File: config.mk
export PLATFORM = ihp-sg13g2
export DESIGN_NAME = alu_rf_sequencer
export DESIGN_NICKNAME = d
export VERILOG_FILES = /design/src/rtl/alu_rf_sequencer.sv
export SDC_FILE = /design/constraint.sdc
export NUM_CORES = 1
export LEC_CHECK = 0
export BUFFER_PORTS_ARGS = -buffer_cell sg13g2_buf_1
export CAP_MARGIN = 15
export CORE_UTILIZATION = 55
export CTS_BUF_LIST = sg13g2_buf_8
export CTS_CLUSTER_DIAMETER = 30
export DETAILED_ROUTE_END_ITERATION = 10
export MAX_ROUTING_LAYER = Metal4
export PLACE_DENSITY = 0.87
export SYNTH_ARGS = -nofsm -noshare
export SYNTH_HDL_FRONTEND = slang
export SYNTH_SLANG_ARGS = --single-unit
File: constraint.sdc
create_clock -name clock -period 3.2 [get_ports clock]
set_input_delay 0 -clock clock [delete_from_list [all_inputs] [get_ports clock]]
set_output_delay 0 -clock clock [all_outputs]
set_load 0.02 [all_outputs]
File: src/rtl/alu_rf_sequencer.sv
// Sequencer for the ALU + register-file datapath: one command per handshake, 3-cycle issue/exec/write schedule.
// Optional SEQ_STATS_EN adds saturating stat_ops / stat_errs counters.
module alu_rf_sequencer #(
    parameter int REP_W       = 4,
    parameter bit ZERO_REG_RO = 1'b1
) (
    input  logic             clock,
    input  logic             reset_n,
    input  logic             cmd_valid,
    output logic             cmd_ready,
    input  logic [4:0]       cmd_rs,
    input  logic [4:0]       cmd_rt,
    input  logic [4:0]       cmd_rd,
    input  logic [3:0]       cmd_ctrl,
    input  logic [REP_W-1:0] cmd_rep,
    output logic [4:0]       read_addr_s,
    output logic [4:0]       read_addr_t,
    output logic [4:0]       write_addr,
    output logic [3:0]       control,
    output logic             write_enabled,
    input  logic             alu_zero,
    input  logic             alu_cout,
    input  logic             alu_overflow,
    input  logic             alu_invalid,
    output logic             rsp_valid,
    output logic             rsp_zero,
    output logic             rsp_cout,
    output logic [1:0]       rsp_err,
`ifdef SEQ_STATS_EN
    output logic [31:0]      stat_ops,
    output logic [15:0]      stat_errs,
`endif
    output logic             busy
);

    typedef enum logic [2:0] {IDLE, ISSUE, EXEC, WRITE, RESP} state_t;

    state_t           state_reg, state_next;
    logic             ready_reg;
    logic [4:0]       addr_s_reg, addr_t_reg, waddr_reg;
    logic [3:0]       control_reg;
    logic [REP_W-1:0] iter_reg;
    logic             zero_q, cout_q;
    logic [1:0]       err_q;
    logic             rsp_zero_reg, rsp_cout_reg;
    logic [1:0]       rsp_err_reg;
    logic             accept;

    assign accept      = cmd_valid && ready_reg && (state_reg == IDLE);
    assign cmd_ready   = ready_reg;
    assign read_addr_s = addr_s_reg;
    assign read_addr_t = addr_t_reg;
    assign write_addr  = waddr_reg;
    assign control     = control_reg;
    assign rsp_zero    = rsp_zero_reg;
    assign rsp_cout    = rsp_cout_reg;
    assign rsp_err     = rsp_err_reg;

    always_comb begin
        state_next    = state_reg;
        write_enabled = 1'b0;
        rsp_valid     = 1'b0;
        busy          = (state_reg != IDLE);
        case (state_reg)
            IDLE:  if (accept) state_next = ISSUE;
            ISSUE: state_next = EXEC;
            EXEC:  state_next = WRITE;
            WRITE: begin
                // err_q was captured from this iteration's flags at the end of EXEC
                write_enabled = (err_q == 2'b00) && !(ZERO_REG_RO && (waddr_reg == 5'd0));
                if ((err_q != 2'b00) || (iter_reg == '0))
                    state_next = RESP;
                else
                    state_next = ISSUE;
            end
            RESP: begin
                rsp_valid  = 1'b1;
                state_next = IDLE;
            end
            default: state_next = IDLE;
        endcase
    end

    always_ff @(posedge clock or negedge reset_n) begin
        if (!reset_n) begin
            state_reg    <= IDLE;
            ready_reg    <= 1'b0;
            addr_s_reg   <= '0;
            addr_t_reg   <= '0;
            waddr_reg    <= '0;
            control_reg  <= '0;
            iter_reg     <= '0;
            zero_q       <= 1'b0;
            cout_q       <= 1'b0;
            err_q        <= '0;
            rsp_zero_reg <= 1'b0;
            rsp_cout_reg <= 1'b0;
            rsp_err_reg  <= '0;
        end else begin
            state_reg <= state_next;
            ready_reg <= (state_next == IDLE);
            if (accept) begin
                addr_s_reg  <= cmd_rs;
                addr_t_reg  <= cmd_rt;
                waddr_reg   <= cmd_rd;
                control_reg <= cmd_ctrl;
                iter_reg    <= cmd_rep;
                err_q       <= '0;
            end
            if (state_reg == EXEC) begin
                zero_q <= alu_zero;
                cout_q <= alu_cout;
                err_q  <= {alu_invalid, alu_overflow};
            end
            if (state_reg == WRITE) begin
                if (state_next == ISSUE) begin
                    // later iterations accumulate into the destination
                    iter_reg   <= iter_reg - REP_W'(1);
                    addr_s_reg <= waddr_reg;
                end else begin
                    rsp_zero_reg <= zero_q;
                    rsp_cout_reg <= cout_q;
                    rsp_err_reg  <= err_q;
                end
            end
        end
    end

`ifdef SEQ_STATS_EN
    always_ff @(posedge clock or negedge reset_n) begin
        if (!reset_n) begin
            stat_ops  <= '0;
            stat_errs <= '0;
        end else begin
            if (write_enabled && (stat_ops != '1))
                stat_ops <= stat_ops + 32'd1;
            if (rsp_valid && (rsp_err_reg != 2'b00) && (stat_errs != '1))
                stat_errs <= stat_errs + 16'd1;
        end
    end
`endif

endmodule
==> results of run 1 <==
report_power, final:
part           internal [mW]  switching, mW
combinational          0.243          0.283
sequential             0.896         0.0941
clock                  0.211          0.119
per-layer routing:
metal   wire, um  up-vias  part of all wire  GRT usage
Metal3      2230       29              0.41     0.0991
Metal1         -      604                 -          -
Metal2      3010      521              0.56      0.194
Metal5         0        -                 0          -
Metal4       168        0             0.031    0.00478
timing repair:
action	in CTS	in global routing
hold buffers	2	0
hold endpoints to repair	2	0
gates resized for setup	0	0
stage by stage:
step / power [mW] / cell area, um^2 / util / worst slack (ns)
floorplan: 1.36 / 2820 / - / 2.16
global placement: 1.49 / 3190 / 0.661 / 1.82
detailed placement: 1.52 / 3190 / 0.661 / 1.70
CTS: 1.86 / 3470 / 0.717 / 1.69
global route: 1.95 / 3470 / 0.717 / 1.60
finish: 1.85 / 3470 / 0.717 / 1.70
critical path: stages (launching register included):
cell and delay (ns):
dfrbpq_1 0.21, nor3_1 0.16, and3_1 0.24, buf_1 0.20
buf_1 0.25, mux2_1 0.21, mux2_1 0.11
kinds of logic after synthesis:
group                     after synthesis  share of synthesized area
DFF                                    35                      0.609
muxes                                  30                      0.193
and+or+nand+nor                        26                     0.0889
AOI/OAI and AO/OA                      15                     0.0528
buffers and inverters                  14                     0.0509
xor gates and xnor gates                1                    0.00515
final timing paths:
check | slack (ns) | startpoint | end | depth (start not counted)
setup / recovery | 1.70 | state_reg[0] | read_addr_s[4] | 6
hold / removal | 0.02 | alu_invalid | err_q[1] | 2
setup reg to reg | 1.70 | state_reg[0] | read_addr_s[4] | 6
hold reg to reg | 0.31 | read_addr_t[2] | read_addr_t[2] | 1
max in group asynchronous | 2.46 | reset_n | read_addr_s[2] | 4
min in group asynchronous | 0.07 | reset_n | control[0] | 1
cells in the mapped netlist:
cell type | count | area, um^2
a21o_1 | 2 | 25.4
inv_1 | 9 | 49.0
a21oi_1 | 2 | 18.1
nand2b_1 | 1 | 9.07
a22oi_1 | 3 | 32.5
mux2_1 | 30 | 544
nand3b_1 | 2 | 25.4
nor4_2 | 1 | 21.8
buf_4 | 1 | 14.5
nand2_1 | 2 | 14.5
nor4_1 | 2 | 21.8
and2_1 | 2 | 18.1
buf_8 | 3 | 70.8
buf_2 | 1 | 9.07
dfrbpq_1 | 35 | 1710
and3_1 | 1 | 12.7
nor3_1 | 7 | 63.5
or3_1 | 1 | 12.7
nor2_1 | 7 | 50.8
o21ai_1 | 8 | 72.6
xnor2_1 | 1 | 14.5
area by class of cell:
cell class / count / share of cell area
clock buffer: 9 / 0.0613
timing repair buffer: 67 / 0.146
sequential: 35 / 0.495
clock inverter: 5 / 0.00785
multi-input combinational: 72 / 0.276
inverter: 9 / 0.0141
==> flow_summary.yaml, run 1 <==
status:
  outcome: "finished clean"
floorplan:
  row_count: 18
  die_w_um: 107
  start_util: 0.583
  ios: 57
  taps: 0
  core_area_um2: 4830
  die_h_um: 107
  die-area_um2: 11400
timing:
  fin_crit_ns: 1.50
  drv_fanout: 0
  hold_violations: 0
  post-route-period-util: 0.469
  fmax_mhz: 667
  rsz0062_at_grt: "false"
  worst_pin_slew_ns: 0.469
  finClkSkew_ns: 0.00232
  fin_hold_ws_ns: 0.0192
  drv_slew: 0
  setup_viol: 0
  relSlewSlack: 0.813
  setup_tns_ns: 0
route:
  first_iter_violations: 122
  wire_per_inst_um: 27.5
  wl_um: 5410
  drcViolationCount: 0
  via_per_inst: 5.86
  ant_nets: 0
  drtPass1Iterations: 4
  dr_total_vias: 1154
cts:
  clkSinkCount: 35
  postCtsSetupBuffers: 0
  cts_root_buf: "buf_8"
  numCtsBuffers: 9
  clock_latency_ns: 0.17
  cts_tree: "built"
  clk_pin_slew_ns: 0.03
  htreeDepth: 3
  clockBufferDepth: 2
placed_design:
  io_buffers: 56
  dp_cells: 181
  routabilityCongestion: 0.688
  dpl.hpwl_um: 4250
logic_synthesis:
  synth.avg_cell_area_um2: 23.3
  synth_cell_type_count: 21
  netlist_instances: 121
  synth_seq_cells: 35
  syn_area_um2: 2820
  synth_fp_nets: 151
  yosys_warnings: 1
  ys_seq_area_frac: 0.609
setup_path:
  crit_path_max_fanout: 8
  critical_path.startpoint_type: "flop"
  critPathRequiredTime_ns: 3.25
  end_kind: "flop"
  critPathArrivalTime_ns: 1.55
  critical_path_class: "reg2reg"
power_and_ir_drop:
  max-vdd-ir-drop_uv: 3690
  p_per_area_nw_per_um2: 533
  leakage_nw: 110
layout:
  register_area_um2: 1710
  n_fill_cell: 208
  final_common_cell: "buf_1"
  instances_no_fill: 197
  nets: 224
  syn_to_final_growth_pct: 23.1
  antenna_cells: 0
  final_cell_mix: "65 x buf_1, 35 x dfrbpq_1, 30 x mux2_1"
  drive_above_1_share: 0.0508
  multi_input_area_um2: 958
grt:
  track_usage: 0.0992
  grt_pass1_vias: 1249
  grt_pass1_wl_um: 8390
  grt_max_degree: 9
  overflow: 0
  antenna_found_initial: 0
flow_run:
  maxCapViolations: 0
min_path:
  hold_class: "in2reg"
Power figures use the tool's default switching activity.
==> inputs of run 2 (changes only) <==
CORE_UTILIZATION = 52   (was 55)
PLACE_DENSITY = 0.83   (was 0.87)
clock period = 1.45 ns   (was 3.2 ns; I/O delays follow)
==> flow_summary.yaml, run 2 (same netlist as run 1, synthesis figures left out) <==
floorplan:
  start_util: 0.537
  taps: 0
  die_w_um: 109
  core_area_um2: 5240
  row_count: 19
  die_h_um: 109
  ios: 57
  die-area_um2: 11800
layout:
  n_fill_cell: 241
  register_area_um2: 1710
  multi_input_area_um2: 958
  final_common_cell: "buf_1"
  instances_no_fill: 202
  final_cell_area_um2: 3530
  nets: 229
  final_cell_mix: "67 x buf_1, 35 x dfrbpq_1, 30 x mux2_1"
  drive_above_1_share: 0.0644
  antenna_cells: 0
  syn_to_final_growth_pct: 25.3
setup_path:
  critPathArrivalTime_ns: 1.27
  crit_path_max_fanout: 8
  rr_worst_depth: 5
  critical_path_class: "reg2reg"
  critical_path.startpoint_type: "flop"
  end_kind: "flop"
  critPathRequiredTime_ns: 1.50
  r2r_slack_ns: 0.22
  r2r_start: "state_reg[0]"
  r2r-end: "write_addr[2]"
placed_design:
  place_area_um2: 3260
  routabilityCongestion: 0.648
  dpl.hpwl_um: 4420
  io_buffers: 56
  dp_cells: 186
grt:
  grt_max_degree: 9
  antenna_found_initial: 0
  grt_pass1_wl_um: 9080
  track_usage: 0.0990
  overflow: 0
  grt_pass1_vias: 1306
power_and_ir_drop:
  p_per_area_nw_per_um2: 1170
  intPower_mw: 3.00
  combPwrFrac: 0.290
  clock_power_share: 0.179
  p_sw_mw: 1.11
  p_sw_frac: 0.269
  leakage_nw: 132
  pwr-share-seq: 0.531
  max-vdd-ir-drop_uv: 7590
cts:
  htreeDepth: 3
  cts_root_buf: "buf_8"
  clk_pin_slew_ns: 0.03
  postCtsSetupBuffers: 0
  cts_hold_buf: 2
  cts_resized: 0
  cts_tree: "built"
  clkSinkCount: 35
  numCtsBuffers: 9
  clock_latency_ns: 0.17
  clockBufferDepth: 2
route:
  first_iter_violations: 74
  wl_um: 5540
  via_per_inst: 5.68
  drcViolationCount: 0
  wire_per_inst_um: 27.4
  dr_total_vias: 1147
  ant_nets: 0
  drtPass1Iterations: 4
timing:
  setup_viol: 0
  setup_tns_ns: 0
  relSlewSlack: 0.863
  drv_slew: 0
  post-route-period-util: 0.846
  rsz0062_at_grt: "false"
  fin_crit_ns: 1.23
  hold_violations: 0
  worst_pin_slew_ns: 0.343
  finClkSkew_ns: 0.00235
  fmax_mhz: 815
  drv_fanout: 0
flow_run:
  maxCapViolations: 0
min_path:
  holdPathEnd: "err_q[1]"
  hold_depth: 2
  hold_class: "in2reg"
  hold_path.startpoint: "alu_invalid"
status:
  outcome: "finished clean"
-- run 2: changes by cell type in the layout (fill, tap and decap cells not counted) --
cell / delta
buf_1: +2
buf_4: +1
buf_8: +1
buf_2: +1
-- run 2: power by group through the flow --
stage | logic [mW] | clock network [mW] | registers, mW
after detailed placement | 1.20 | 0 | 2.19
after floorplan | 0.661 | 0 | 2.33
after global placement | 1.14 | 0 | 2.17
after global routing | 1.31 | 0.790 | 2.23
after CTS | 1.21 | 0.745 | 2.19
final | 1.19 | 0.735 | 2.18
-- run 2: how the worst max path moves through the flow --
stage                     cells past startpoint  slack, ns              to          from
final                                         5       0.22   write_addr[2]  state_reg[0]
after global routing                          4       0.12   write_enabled  state_reg[0]
after CTS                                     5       0.22   write_addr[2]  state_reg[0]
after detailed placement                      5       0.23   write_addr[2]  state_reg[0]
after global placement                        5       0.34  read_addr_t[1]  state_reg[0]
after floorplan                               6       0.41  read_addr_s[4]  state_reg[0]
-- run 2: worst max-delay path: stages, from the launching register on --
cell	delay [ns]
dfrbpq_1	0.21
nor3_1	0.17
and3_1	0.28
buf_8	0.14
buf_4	0.13
mux2_1	0.17
-- run 2: through the flow --
stage               power (mW)  hold slack (ns)  setup WS [ns]  utilization
finish                    4.11           0.0145          0.223        0.673
global route              4.33          0.00482          0.117        0.673
CTS                       4.14          0.00867          0.219        0.673
detailed placement        3.39            0.163          0.232        0.621
global placement          3.31            0.162          0.341        0.621
floorplan                 2.99           0.0956          0.408            -
-- run 2: area by class of cell --
type / instances / area share
sequential: 35 / 0.486
clock buffer: 9 / 0.0602
multi-input combinational: 72 / 0.272
clock inverter: 5 / 0.00772
timing repair buffer: 72 / 0.160
inverter: 9 / 0.0139
-- run 2: routing by layer --
layer / wire length, um / GRT usage / vias up
Metal4: 41 / 0 / 0
Metal3: 2280 / 0.0996 / 11
Metal1: - / - / 610
Metal5: 0 / - / -
Metal2: 3230 / 0.197 / 526
==> inputs of run 3 (changes only) <==
CORE_UTILIZATION = 47   (was 52)
PLACE_DENSITY = 0.79   (was 0.83)
clock period = 1 ns   (was 1.45 ns; I/O delays follow)
==> flow_summary.yaml, run 3 (same netlist as run 1, synthesis figures left out) <==
grt:
  metal3_usage: 0.0945
  overflow: 0
  grt_pass1_vias: 1360
  grt_max_degree: 9
  antenna_found_initial: 0
  grt_pass1_wl_um: 9390
  top_usage_layer: "Metal2"
  use_metal2: 0.201
  use_metal4: 0.00270
  track_usage: 0.0988
timing:
  drv_fanout: 0
  worst_pin_slew_ns: 0.214
  hold_violations: 0
  post-route-period-util: 0.989
  relSlewSlack: 0.915
  rsz0062_at_grt: "true"
  drv_slew: 0
  setup_viol: 0
  fin_crit_ns: 0.989
  finClkSkew_ns: 0.00310
  fmax_mhz: 1010
floorplan:
  row_count: 20
  die-area_um2: 12600
  start_util: 0.485
  taps: 0
  die_w_um: 112
  core_area_um2: 5810
  die_h_um: 112
  ios: 57
layout:
  drive_above_1_share: 0.129
  nets: 242
  multi_input_area_um2: 982
  n_fill_cell: 274
  antenna_cells: 0
  final_cell_mix: "73 x buf_1, 32 x dfrbpq_1, 30 x mux2_1"
  post-route-util: 0.641
  register_area_um2: 1720
  final_cell_area_um2: 3720
  final_common_cell: "buf_1"
  syn_to_final_growth_pct: 32.1
placed_design:
  io_buffers: 56
  routabilityCongestion: 0.575
  dpl.hpwl_um: 4690
  place_area_um2: 3400
route:
  wl_um: 6000
  dr_total_vias: 1278
  first_iter_violations: 114
  via_per_inst: 5.89
  metal2_length_um: 3550
  drtPass1Iterations: 4
  dr_wl_metal4_um: 177
  wire_per_inst_um: 27.6
  ant_nets: 0
  wl_metal3_um: 2270
  drcViolationCount: 0
setup_path:
  critical_path_buf_inv_count: 2
  crit_path_max_fanout: 8
  crit_family: "simple AND/OR/NAND/NOR gates"
  cp_slowest_cell: "dfrbpq_2"
  critical_path.startpoint_type: "flop"
  slowest_delay_ns: 0.19
  critical_path_class: "reg2reg"
  crit_chain: "nand3b_1, buf_1, nor4_2, buf_8, mux2_1"
  end_kind: "flop"
  critPathArrivalTime_ns: 1.04
  critPathRequiredTime_ns: 1.05
cts:
  cts_tree: "built"
  clk_pin_slew_ns: 0.03
  clock_latency_ns: 0.17
  clockBufferDepth: 2
  cts_root_buf: "buf_8"
  numCtsBuffers: 9
  htreeDepth: 3
  clkSinkCount: 35
power_and_ir_drop:
  max-vdd-ir-drop_uv: 16200
  power.total_mw: 6.17
  p_per_area_nw_per_um2: 1660
  leakage_nw: 159
min_path:
  hold_class: "in2reg"
flow_run:
  maxCapViolations: 0
status:
  outcome: "finished clean"
run 3: cell types whose count changed in the layout (fill, tap and decap cells not counted), moves of 2 or more:
cell and delta:
buf_1 +6, buf_2 +5, buf_8 +4, dfrbpq_1 -3
dfrbpq_2 +3, inv_1 +2
run 3: stage by stage:
stage | TNS [ns] | std cells | setup slack [ns] | hold slack (ns)
after detailed placement | -0.0547 | 197 | -0.0290 | 0.175
after global placement | 0 | 197 | 0.0275 | 0.166
after floorplan | -0.147 | 121 | -0.0283 | 0.0956
final | 0 | 217 | 0.0111 | 0.0111
after CTS | -0.00465 | 215 | -0.00465 | 0.00936
after global routing | -0.466 | 217 | -0.0537 | 0.0113
run 3: final timing paths:
| kind | startpoint | end | slack (ns) | cells after the start |
|---|---|---|---|---|
| worst min-delay path | alu_invalid | err_q[1] | 0.01 | 2 |
| worst min register to register | rsp_zero | rsp_zero | 0.31 | 1 |
| max in group asynchronous | reset_n | read_addr_t[2] | 0.49 | 3 |
| min in group asynchronous | reset_n | write_addr[3] | 0.15 | 1 |
| worst max register to register | state_reg[2] | read_addr_s[4] | 0.01 | 5 |
| worst max-delay path | state_reg[2] | read_addr_s[4] | 0.01 | 5 |
run 3: worst register-to-register path, stage delays in order (launching register included):
cell	delay [ns]
dfrbpq_2	0.19
nand3b_1	0.15
buf_1	0.11
nor4_2	0.13
buf_8	0.13
mux2_1	0.16
run 3: area by class of cell:
class | instances | share of cell area
clock buffer | 9 | 0.0571
inverter | 9 | 0.0132
sequential | 35 | 0.462
multi-input combinational | 72 | 0.264
timing repair buffer | 85 | 0.193
clock inverter | 7 | 0.0102
run 3: timing repair:
action                     4_1_cts  5_1_grt
hold endpoints to repair         1        0
pin swaps                        0        3
gates cloned                     0        0
setup endpoints to repair       12       28
setup buffers                    1        2
gates resized for setup          4        3
hold buffers                     1        0
run 3: power breakdown:
group	internal (mW)	switching, mW
combinational	0.937	0.991
sequential	2.88	0.282
clock	0.680	0.403
run 3: routing by layer:
layer   part of all wire  vias to the layer above
Metal1                 -                      648
Metal5                 0                        -
Metal3              0.38                       33
Metal2              0.59                      597
Metal4             0.030                        0
